File: config.mk
export PLATFORM = ihp-sg13g2
export DESIGN_NAME = wb_arbiter_flat
export DESIGN_NICKNAME = d
export VERILOG_FILES = /design/src/rtl/wb_arbiter_if.sv /design/src/rtl/wb_arbiter.sv /design/src/flat_wrapper.sv
export SDC_FILE = /design/constraint.sdc
export NUM_CORES = 1
export LEC_CHECK = 0
export BUFFER_PORTS_ARGS = -buffer_cell sg13g2_buf_2
export CAP_MARGIN = 20
export CELL_PAD_IN_SITES_DETAIL_PLACEMENT = 0
export CELL_PAD_IN_SITES_GLOBAL_PLACEMENT = 2
export CORE_MARGIN = 24
export CORE_UTILIZATION = 30
export DETAILED_ROUTE_END_ITERATION = 10
export GPL_TIMING_DRIVEN = 0
export PLACE_DENSITY_LB_ADDON = 0.2
export SLEW_MARGIN = 30
export SYNTH_ARGS = -nofsm -noshare
export SYNTH_HDL_FRONTEND = slang
export SYNTH_SLANG_ARGS = --single-unit
File: constraint.sdc
create_clock -name clk -period 3.65 [get_ports clk]
set_input_delay 0.1825 -clock clk [delete_from_list [all_inputs] [get_ports clk]]
set_output_delay 0.1825 -clock clk [all_outputs]
set_load 0.02 [all_outputs]
File: src/rtl/wb_arbiter_if.sv
// Bus bundle between the result-producing compute units, the write-back FIFO and wb_arbiter.
// Ports: start/total_num arm a burst; req/req_data/ack form the per-unit result handshake;
//        wr_afull/wr_en/wr_data/wr_idx form the FIFO write side; busy/done report burst status.
interface wb_arbiter_if #(
    parameter int NUM_REQ = 16,
    parameter int DATA_W  = 16,
    parameter int IDX_W   = 4,
    parameter int CNT_W   = 32
) ();
    logic                        start;
    logic [CNT_W-1:0]            total_num;
    logic [NUM_REQ-1:0]          req;
    logic [NUM_REQ*DATA_W-1:0]   req_data;
    logic [NUM_REQ-1:0]          ack;
    logic                        wr_afull;
    logic                        wr_en;
    logic [DATA_W-1:0]           wr_data;
    logic [IDX_W-1:0]            wr_idx;
    logic                        busy;
    logic                        done;

    // Engine/FIFO side: drives control, requests and FIFO status.
    modport master (
        output start, total_num, req, req_data, wr_afull,
        input  ack, wr_en, wr_data, wr_idx, busy, done
    );

    // Arbiter side.
    modport slave (
        input  start, total_num, req, req_data, wr_afull,
        output ack, wr_en, wr_data, wr_idx, busy, done
    );
endinterface

File: src/rtl/wb_arbiter.sv
// Round-robin write-back arbiter: grants one compute-unit result per cycle to the write-back FIFO
// and pulses done once the programmed number of results has been delivered.
// Ports: clk, rst (async, active-high) and the wb_arbiter_if slave modport (ack is combinational,
//        wr_en/wr_data/wr_idx are registered one cycle after the grant; wr_afull stalls grants).
module wb_arbiter #(
    parameter int NUM_REQ = 16,
    parameter int DATA_W  = 16,
    parameter int IDX_W   = 4,
    parameter int CNT_W   = 32
) (
    input  logic           clk,
    input  logic           rst,
    wb_arbiter_if.slave    bus
);
    typedef enum logic [1:0] {IDLE, BUSY, DONE} state_t;

    state_t             state, state_nxt;
    logic [IDX_W-1:0]   ptr, ptr_nxt;
    logic [CNT_W-1:0]   remaining, remaining_nxt;

    logic               found;
    logic [IDX_W-1:0]   win;
    logic [DATA_W-1:0]  win_data;
    logic               grant;

    logic               wr_en_q;
    logic [DATA_W-1:0]  wr_data_q;
    logic [IDX_W-1:0]   wr_idx_q;

    // Rotating priority without a rotator: first scan units at or above ptr,
    // then wrap around to the units below it.
    always_comb begin
        found = 1'b0;
        win   = '0;
        for (int i = 0; i < NUM_REQ; i++) begin
            if (!found && bus.req[i] && (IDX_W'(i) >= ptr)) begin
                found = 1'b1;
                win   = IDX_W'(i);
            end
        end
        for (int i = 0; i < NUM_REQ; i++) begin
            if (!found && bus.req[i] && (IDX_W'(i) < ptr)) begin
                found = 1'b1;
                win   = IDX_W'(i);
            end
        end
    end

    always_comb begin
        win_data = '0;
        for (int i = 0; i < NUM_REQ; i++) begin
            if (win == IDX_W'(i)) begin
                win_data = bus.req_data[i*DATA_W +: DATA_W];
            end
        end
    end

    // wr_afull already reserves room for the write landing next cycle.
    assign grant = (state == BUSY) && found && !bus.wr_afull;

    always_comb begin
        bus.ack = '0;
        for (int i = 0; i < NUM_REQ; i++) begin
            bus.ack[i] = grant && (win == IDX_W'(i));
        end
    end

    always_comb begin
        state_nxt     = state;
        ptr_nxt       = ptr;
        remaining_nxt = remaining;
        case (state)
            IDLE: begin
                if (bus.start) begin
                    if (bus.total_num == '0) begin
                        state_nxt = DONE;
                    end else begin
                        state_nxt     = BUSY;
                        remaining_nxt = bus.total_num;
                        ptr_nxt       = '0;
                    end
                end
            end
            BUSY: begin
                if (grant) begin
                    ptr_nxt       = (win == IDX_W'(NUM_REQ - 1)) ? '0 : win + IDX_W'(1);
                    // remaining is at least 1 here, so this never wraps.
                    remaining_nxt = remaining - CNT_W'(1);
                    if (remaining == CNT_W'(1)) begin
                        state_nxt = DONE;
                    end
                end
            end
            DONE:    state_nxt = IDLE;
            default: state_nxt = IDLE;
        endcase
    end

    always_ff @(posedge clk or posedge rst) begin
        if (rst) begin
            state     <= IDLE;
            ptr       <= '0;
            remaining <= '0;
            wr_en_q   <= 1'b0;
            wr_data_q <= '0;
            wr_idx_q  <= '0;
        end else begin
            state     <= state_nxt;
            ptr       <= ptr_nxt;
            remaining <= remaining_nxt;
            wr_en_q   <= grant;
            if (grant) begin
                wr_data_q <= win_data;
                wr_idx_q  <= win;
            end
        end
    end

    assign bus.wr_en   = wr_en_q;
    assign bus.wr_data = wr_data_q;
    assign bus.wr_idx  = wr_idx_q;
    assign bus.busy    = (state == BUSY);
    // Entering DONE coincides with the final write, so done lines up with its wr_en.
    assign bus.done    = (state == DONE);
endmodule

File: src/flat_wrapper.sv
// flat-port wrapper written by rule: the top's interface ports become plain ports
module wb_arbiter_flat 
#(
    parameter int NUM_REQ = 16,
    parameter int DATA_W  = 16,
    parameter int IDX_W   = 4,
    parameter int CNT_W   = 32
)
  (clk, rst, bus_start, bus_total_num, bus_req, bus_req_data, bus_wr_afull, bus_ack, bus_wr_en, bus_wr_data, bus_wr_idx, bus_busy, bus_done);
  wb_arbiter_if #(.NUM_REQ(NUM_REQ), .DATA_W(DATA_W), .IDX_W(IDX_W), .CNT_W(CNT_W)) bus_i ();
  input  logic clk;
  input  logic rst;
  input wire logic [$bits(bus_i.start)-1:0] bus_start;
  input wire logic [$bits(bus_i.total_num)-1:0] bus_total_num;
  input wire logic [$bits(bus_i.req)-1:0] bus_req;
  input wire logic [$bits(bus_i.req_data)-1:0] bus_req_data;
  input wire logic [$bits(bus_i.wr_afull)-1:0] bus_wr_afull;
  output wire logic [$bits(bus_i.ack)-1:0] bus_ack;
  output wire logic [$bits(bus_i.wr_en)-1:0] bus_wr_en;
  output wire logic [$bits(bus_i.wr_data)-1:0] bus_wr_data;
  output wire logic [$bits(bus_i.wr_idx)-1:0] bus_wr_idx;
  output wire logic [$bits(bus_i.busy)-1:0] bus_busy;
  output wire logic [$bits(bus_i.done)-1:0] bus_done;
  assign bus_i.start = bus_start;
  assign bus_i.total_num = bus_total_num;
  assign bus_i.req = bus_req;
  assign bus_i.req_data = bus_req_data;
  assign bus_i.wr_afull = bus_wr_afull;
  assign bus_ack = bus_i.ack;
  assign bus_wr_en = bus_i.wr_en;
  assign bus_wr_data = bus_i.wr_data;
  assign bus_wr_idx = bus_i.wr_idx;
  assign bus_busy = bus_i.busy;
  assign bus_done = bus_i.done;
  wb_arbiter #(.NUM_REQ(NUM_REQ), .DATA_W(DATA_W), .IDX_W(IDX_W), .CNT_W(CNT_W)) u_core (.clk(clk), .rst(rst), .bus(bus_i));
endmodule
==> run metrics, run 1 <==
Non-Filler Instances=1308; top cells by area, synth=dfrbpq_1, a22oi_1, o21ai_1; CTS Hold Bufs=0; Synth Warn #=1; Most Crowded Layer GR=Metal2; fin crit share=92.7%; area leader, netlist=dfrbpq_1; core area=roughly 0.036 mm²; CP Class=flop to output pin; crit path from=u_core.ptr[0]; Critical Path Most Common Cell=buf_1; worst path arrival time=between 3 and 4 ns; CTS max path bufs=2; Clock Root Buffer=buf_8; fmax=295 MHz; area share of the largest cell type after synthesis=26.1%; CTS H-tree lvls=4; Syn Nets=1188; IO Pins=347; crit path buf inv count=9; CTS tree=built; dpl cells=1286; DR WL Metal4=2.80 mm; Fin. Hold Viols=0; layout cell share with drive strength beyond 1=about 32%; final core utilization=between 40% and 50%; max-fanout violation count=1; RePlAce Congestion=roughly 0.63; CP max stage delay=0.25 ns; largest net degree at the start of global routing=17; PnR Total Power=4.80 mW; tap cells=0; Antenna diodes=0; GRT overflow=0; CTS Sinks=about 60; endpoint class of the critical path=output pin; launching element type of the critical path=flop; Slew HR=79.5%; Avg Cell Area, Syn=between 10 and 15 µm²; status=finished, violations left; Reg clk slew, reported paths=0.03 ns; Die Height=240 µm; first-pass GRT wire length=about 78 mm; grt Metal4 use=0.495%; failing checks=max-fanout violations; All-Layer GR Usage=12.7%; Final min period=3.38 ns; fin nets=around 1600; via/cell ratio=6.76; Filler cells=2462; R2R Setup Slk=between 0.3 and 0.4 ns; iteration-0 DRC count of the detailed router=656; DRT Pass-1 Iters=4; final slew viol count=0; Initial Util=30.5%; Data required, critical path=3.47 ns; Area Growth Syn to Fin=39.3%; clock latency on the worst-skew pair=0.30 ns; Worst path depth=16; Metal2 Wirelength=26.9 mm; setup tns final=0 ns; Syn Inst Count=~900; Seq cells post-synth=59; final wirelength=57.6 mm; Die X=240 µm; Worst R2R Start=u_core.ptr[1]; antenna violations before repair=0; Critical Path Sink=bus_ack[2]; crit path cell chain=buf_8 -> buf_1 -> nand2b_1 -> a221oi_1 -> nor4_1 -> a21o_1 -> a221oi_1 -> nand3_1 -> buf_4 -> buf_1 -> buf_8 -> buf_1 -> buf_8 -> buf_1 -> nor4_2 -> buf_2; Seq/Total Area, Yosys=about a quarter; die area=0.0577 mm²; Worst Hold Class=primary input to flop; Metal3 global-route usage=22.4%; detailed-route DRC error count=0; DR WL Metal3=27.8 mm; DRT antenna net count=0; reg2reg end=u_core.bus.wr_data[7]; Static Leakage=about 1400 nW; dpl hpwl=49.1 mm; peak supply drop=5200 µV; vias in the first global route=9135; I/O Buffers=341; CP max stage cell=dfrbpq_1; maxcap violations=0; Worst Skew=~0.019 ns; via count=a little under 9000; FP Rows=50; Worst Tran Pin Value=a little over 0.5 ns; Worst R2R Path Depth=19; Metal2 Use GR=between 20 and 30%; CTS buffer count=17; unrepaired setup endpoints after global routing=false; DP Worst Slack=0.490 ns; Unique masters post-synth=34; post-synthesis cell area=0.0111 mm²; top cell family by delay on the critical path=buffers and inverters; Main synth FF type=dfrbpq_1; DR WL/cell=44.1 µm; Pwr per Cell Area=311 mW/mm²; Worst Setup Slack, final=between 0.2 and 0.3 ns; Final setup violation count=0; largest driver fanout on the critical path=8
-- cell type report --
| cell class | count | area, µm² | area share, % |
|---|---|---|---|
| multi-input cells | 679 | 6990 | 45.3 |
| clock buffers | 17 | 749 | 4.85 |
| plain buffers | 85 | 905 | 5.87 |
| clock inverters | 5 | 27.2 | 0.176 |
| repair buffers | 406 | 3570 | 23.1 |
| flip-flops and latches | 59 | 2890 | 18.7 |
| inverters | 57 | 314 | 2.03 |
-- cells in the mapped netlist, types with 4 or more instances --
cell type  number
nor2_1         49
or2_1          10
a21o_1         18
nand3b_1        6
o21ai_1        86
and3_1         17
or4_1           4
inv_1          55
nand4_1        11
nor4_2          4
mux2_1         21
nor2b_1        11
a21oi_1        61
nor4_1         23
nand2b_1       16
nor3_2          7
buf_1          39
nand3_1        45
nand2_1        63
a221oi_1       35
buf_8          10
a22oi_1       102
buf_4          11
dfrbpq_1       59
buf_2          25
and2_1         37
and4_1         17
nor3_1         28
-- per-stage QoR --
| stage | hold slack [ns] | area [µm²] |
|---|---|---|
| floorplan | 0.269 | 11100 |
| global placement | 0.271 | 14200 |
| global route | 0.0670 | 15400 |
| detailed placement | 0.276 | 14600 |
| CTS | 0.0853 | 15400 |
| finish | 0.0961 | 15400 |
-- state kept, by name (all words and copies together), names as in the netlist --
signal / count
u_core.ptr: 4
u_core.bus.wr_idx: 4
u_core.state: 2
u_core.remaining: 32
u_core.bus.wr_data: 16
u_core.bus.wr_en: 1
-- metal layers --
metal | part of all wire (%) | vias to the layer above
Metal4 | 4.9 | 19
Metal2 | 47 | 4344
Metal3 | 48 | 329
Metal5 | 0.27 | -
Metal1 | - | 4145
-- layout by cell type, fill, tap and decap left out, types with 16 or more instances in the layout --
master,instances
nand3_1,45
a22oi_1,102
inv_1,60
and3_1,17
and4_1,17
buf_2,366
buf_1,104
nand2b_1,16
and2_1,37
nor3_1,28
buf_16,16
mux2_1,21
o21ai_1,86
nor2_1,49
nand2_1,63
dfrbpq_1,59
a21oi_1,61
a21o_1,18
a221oi_1,35
nor4_1,22
-- report_power, final --
part	switching, mW	total [mW]	internal [mW]
Clock	0.270	0.930	0.659
Combinational	1.54	2.47	0.939
Sequential	0.141	1.39	1.25
-- worst min path at each step --
stage / slack [ns] / depth (start not counted) / endpoint / start
final: 0.1 / 3 / u_core.remaining[0] / bus_total_num[0]
after global placement: 0.27 / 2 / u_core.bus.wr_idx[1] / u_core.bus.wr_idx[1]
after floorplan: 0.27 / 2 / u_core.remaining[22] / u_core.remaining[22]
after CTS: 0.09 / 3 / u_core.remaining[6] / bus_total_num[6]
after detailed placement: 0.28 / 2 / u_core.bus.wr_idx[1] / u_core.bus.wr_idx[1]
after global routing: 0.07 / 3 / u_core.remaining[1] / bus_total_num[1]
-- kinds of logic after synthesis --
kind of cell,count (synthesis),synth area share (%)
AND/OR/NAND/NOR,354,30.5
flip-flops,59,26.1
AO/OA/AOI/OAI,303,28.8
buffers and inverters,142,11.0
XOR/XNOR,1,0.131
multiplexers,21,3.44
-- timing repair --
action	4_1_cts	5_1_grt
setup endpoints to repair	0	1
setup buffers	0	0
endpoints found under the hold margin	0	0
gates resized for setup	0	1
-- worst min-delay path: cells and delay by family --
family	cells	cell delay [ns]
and+or+nand+nor	2	0.09
buffers and inverters	1	0.07
Power figures use the tool's default switching activity.
==> inputs of run 2 (changes only) <==
HOLD_SLACK_MARGIN = 0.1   (was not set)
==> run 2 against run 1 <==
Compared with the run above:
- design area increased by 0.95%
- combinational power about the same
- worst setup slack about the same
- clock power about the same
- via count increased by 0.26%
- the flow still finishes with violations (max-fanout violations)
- highest routed layer unchanged
- critical endpoint unchanged
- flip-flop and latch count unchanged
- register-to-register slack about the same
- utilization increased by 0.40 points
==> run metrics, run 2 (synthesized netlist as in run 1, its figures left out) <==
status=finished, violations left; failing checks=max-fanout violations; Worst Hold Class=primary input to flop; FP Rows=50 (unchanged); CTS H-tree lvls=4 (unchanged); antenna violations before repair=0 (unchanged); CTS Sinks=59 (unchanged); final slew viol count=0 (unchanged); commonest non-fill, non-tap cell in the layout=buf_2; CP Class=flop to output pin; R2R Setup Slk=0.35 ns (about the same); die area=0.0577 mm² (unchanged); peak supply drop=5190 µV (-0.24%); fin nets=1622 (+0.56%); I/O Buffers=341 (unchanged); Final setup violation count=0 (unchanged); core area=0.0363 mm² (unchanged); CTS max path bufs=2 (unchanged); first-pass GRT wire length=78.4 mm (about the same); Clock Root Buffer=buf_8; fin crit share=92.7% (about the same); Static Leakage=1360 nW (-0.43%); clock latency on the worst-skew pair=0.30 ns (about the same); tap cells=0 (unchanged); DP Worst Slack=0.490 ns (unchanged); max FFs per register=32 (unchanged); Worst Setup Slack, final=0.266 ns (+0.000171 ns); RePlAce Congestion=0.634 (unchanged); largest driver fanout on the critical path=8 (unchanged); Antenna diodes=0 (unchanged); iteration-0 DRC count of the detailed router=725 (+11%); Area Growth Syn to Fin=40.6%; CTS tree=built; largest register by flop count=u_core.remaining; IO Pins=347 (unchanged); DRT Pass-1 Iters=4 (unchanged); Data required, critical path=3.47 ns (about the same); maxcap violations=0 (unchanged); worst path arrival time=3.20 ns (about the same); fmax=295 MHz (about the same); final wirelength=57.7 mm (about the same); max-fanout violation count=1 (unchanged); Initial Util=30.5% (unchanged); launching element type of the critical path=flop; Die X=240 µm (unchanged); largest net degree at the start of global routing=17 (unchanged); DR WL/cell=43.8 µm (-0.61%); Fin. Hold Viols=0 (unchanged); via/cell ratio=6.73 (-0.42%); Final min period=3.38 ns (-0.000171 ns); Pwr per Cell Area=308 mW/mm² (-1.0%); All-Layer GR Usage=12.7% (about the same); Slew HR=80.4% (+0.89 points); most used cells in the layout excluding fill and tap cells=buf_2, buf_1, a22oi_1; CTS buffer count=17 (unchanged); unrepaired setup endpoints after global routing=false; Die Height=240 µm (unchanged); detailed-route DRC error count=0 (unchanged); vias in the first global route=9143 (+0.088%); Worst Tran Pin Value=0.492 ns (-0.0223 ns); GRT overflow=0 (unchanged); Worst Skew=0.0168 ns (-0.00262 ns); dpl hpwl=49.1 mm (unchanged); Filler cells=2452 (-0.41%); setup tns final=0 ns (unchanged); endpoint class of the critical path=output pin; DRT antenna net count=0 (unchanged); via count=8860 (+0.26%); layout cell share with drive strength beyond 1=32.1% (-0.22 points); Reg clk slew, reported paths=0.03 ns (about the same)
[run 2: changes by cell type in the layout (fill, tap and decap cells not counted), sizes merged]
| cell | change |
|---|---|
| dlygate4sd3 | +9 |
[run 2: per-layer routing]
metal	part of all wire, %	vias up	routed length, µm	track usage, %
Metal2	46	4328	26700	28.7
Metal1	-	4161	-	-
Metal5	0.35	-	203	0
Metal4	5.2	20	3000	0.495
Metal3	48	351	27800	22.4
[run 2: critical path, stage by stage (launching register included)]
cell	delay [ns]
dfrbpq_1	0.26
buf_8	0.12
buf_1	0.14
and2_1	0.11
a221oi_1	0.23
nor4_1	0.11
a21o_1	0.15
a221oi_1	0.19
nand3_1	0.18
buf_4	0.13
buf_1	0.22
buf_8	0.15
buf_1	0.20
buf_8	0.13
buf_1	0.17
nor4_2	0.23
buf_2	0.16
[run 2: final cells by class]
cell class,instances,area [µm²],share of cell area [%]
Timing Repair Buffer,415,3710,23.8
Buffer,85,905,5.81
Clock inverter,5,27.2,0.175
Inverter,57,314,2.01
Clock buffer,17,749,4.81
Multi-Input combinational cell,679,6990,44.8
Sequential cell,59,2890,18.5
[run 2: path summary, 6_finish.rpt]
check / startpoint / cells after the start / to
min in group asynchronous: rst / 3 / u_core.remaining[28]
max: u_core.ptr[1] / 16 / bus_ack[2]
max in group asynchronous: rst / 5 / u_core.bus.wr_data[12]
max reg2reg: u_core.ptr[1] / 19 / u_core.bus.wr_data[7]
min: bus_total_num[3] / 3 / u_core.remaining[3]
min reg2reg: u_core.bus.wr_idx[1] / 2 / u_core.bus.wr_idx[1]
[run 2: where the power goes]
part | internal [mW] | total, mW | switching [mW]
sequential | 1.25 | 1.40 | 0.142
clock | 0.659 | 0.929 | 0.269
combinational | 0.944 | 2.47 | 1.53
[run 2: timing repair]
item	CTS	global route
resized for setup	0	1
hold buffers	3	6
setup buffers	0	0
endpoints found under the setup margin	0	1
hold endpoints to repair	3	6
[run 2: metrics by stage]
stage               cell area [µm²]  hold slack, ns  utilization (%)  total power, mW  instances
floorplan                     11100           0.269                -             2.78        880
global placement              14200           0.271             39.1             3.67       1221
detailed placement            14600           0.276             40.4             3.79       1286
CTS                           15500           0.101             42.6             4.73       1311
global route                  15600          0.0997             42.9             5.01       1317
finish                        15600           0.119             42.9             4.80       1317
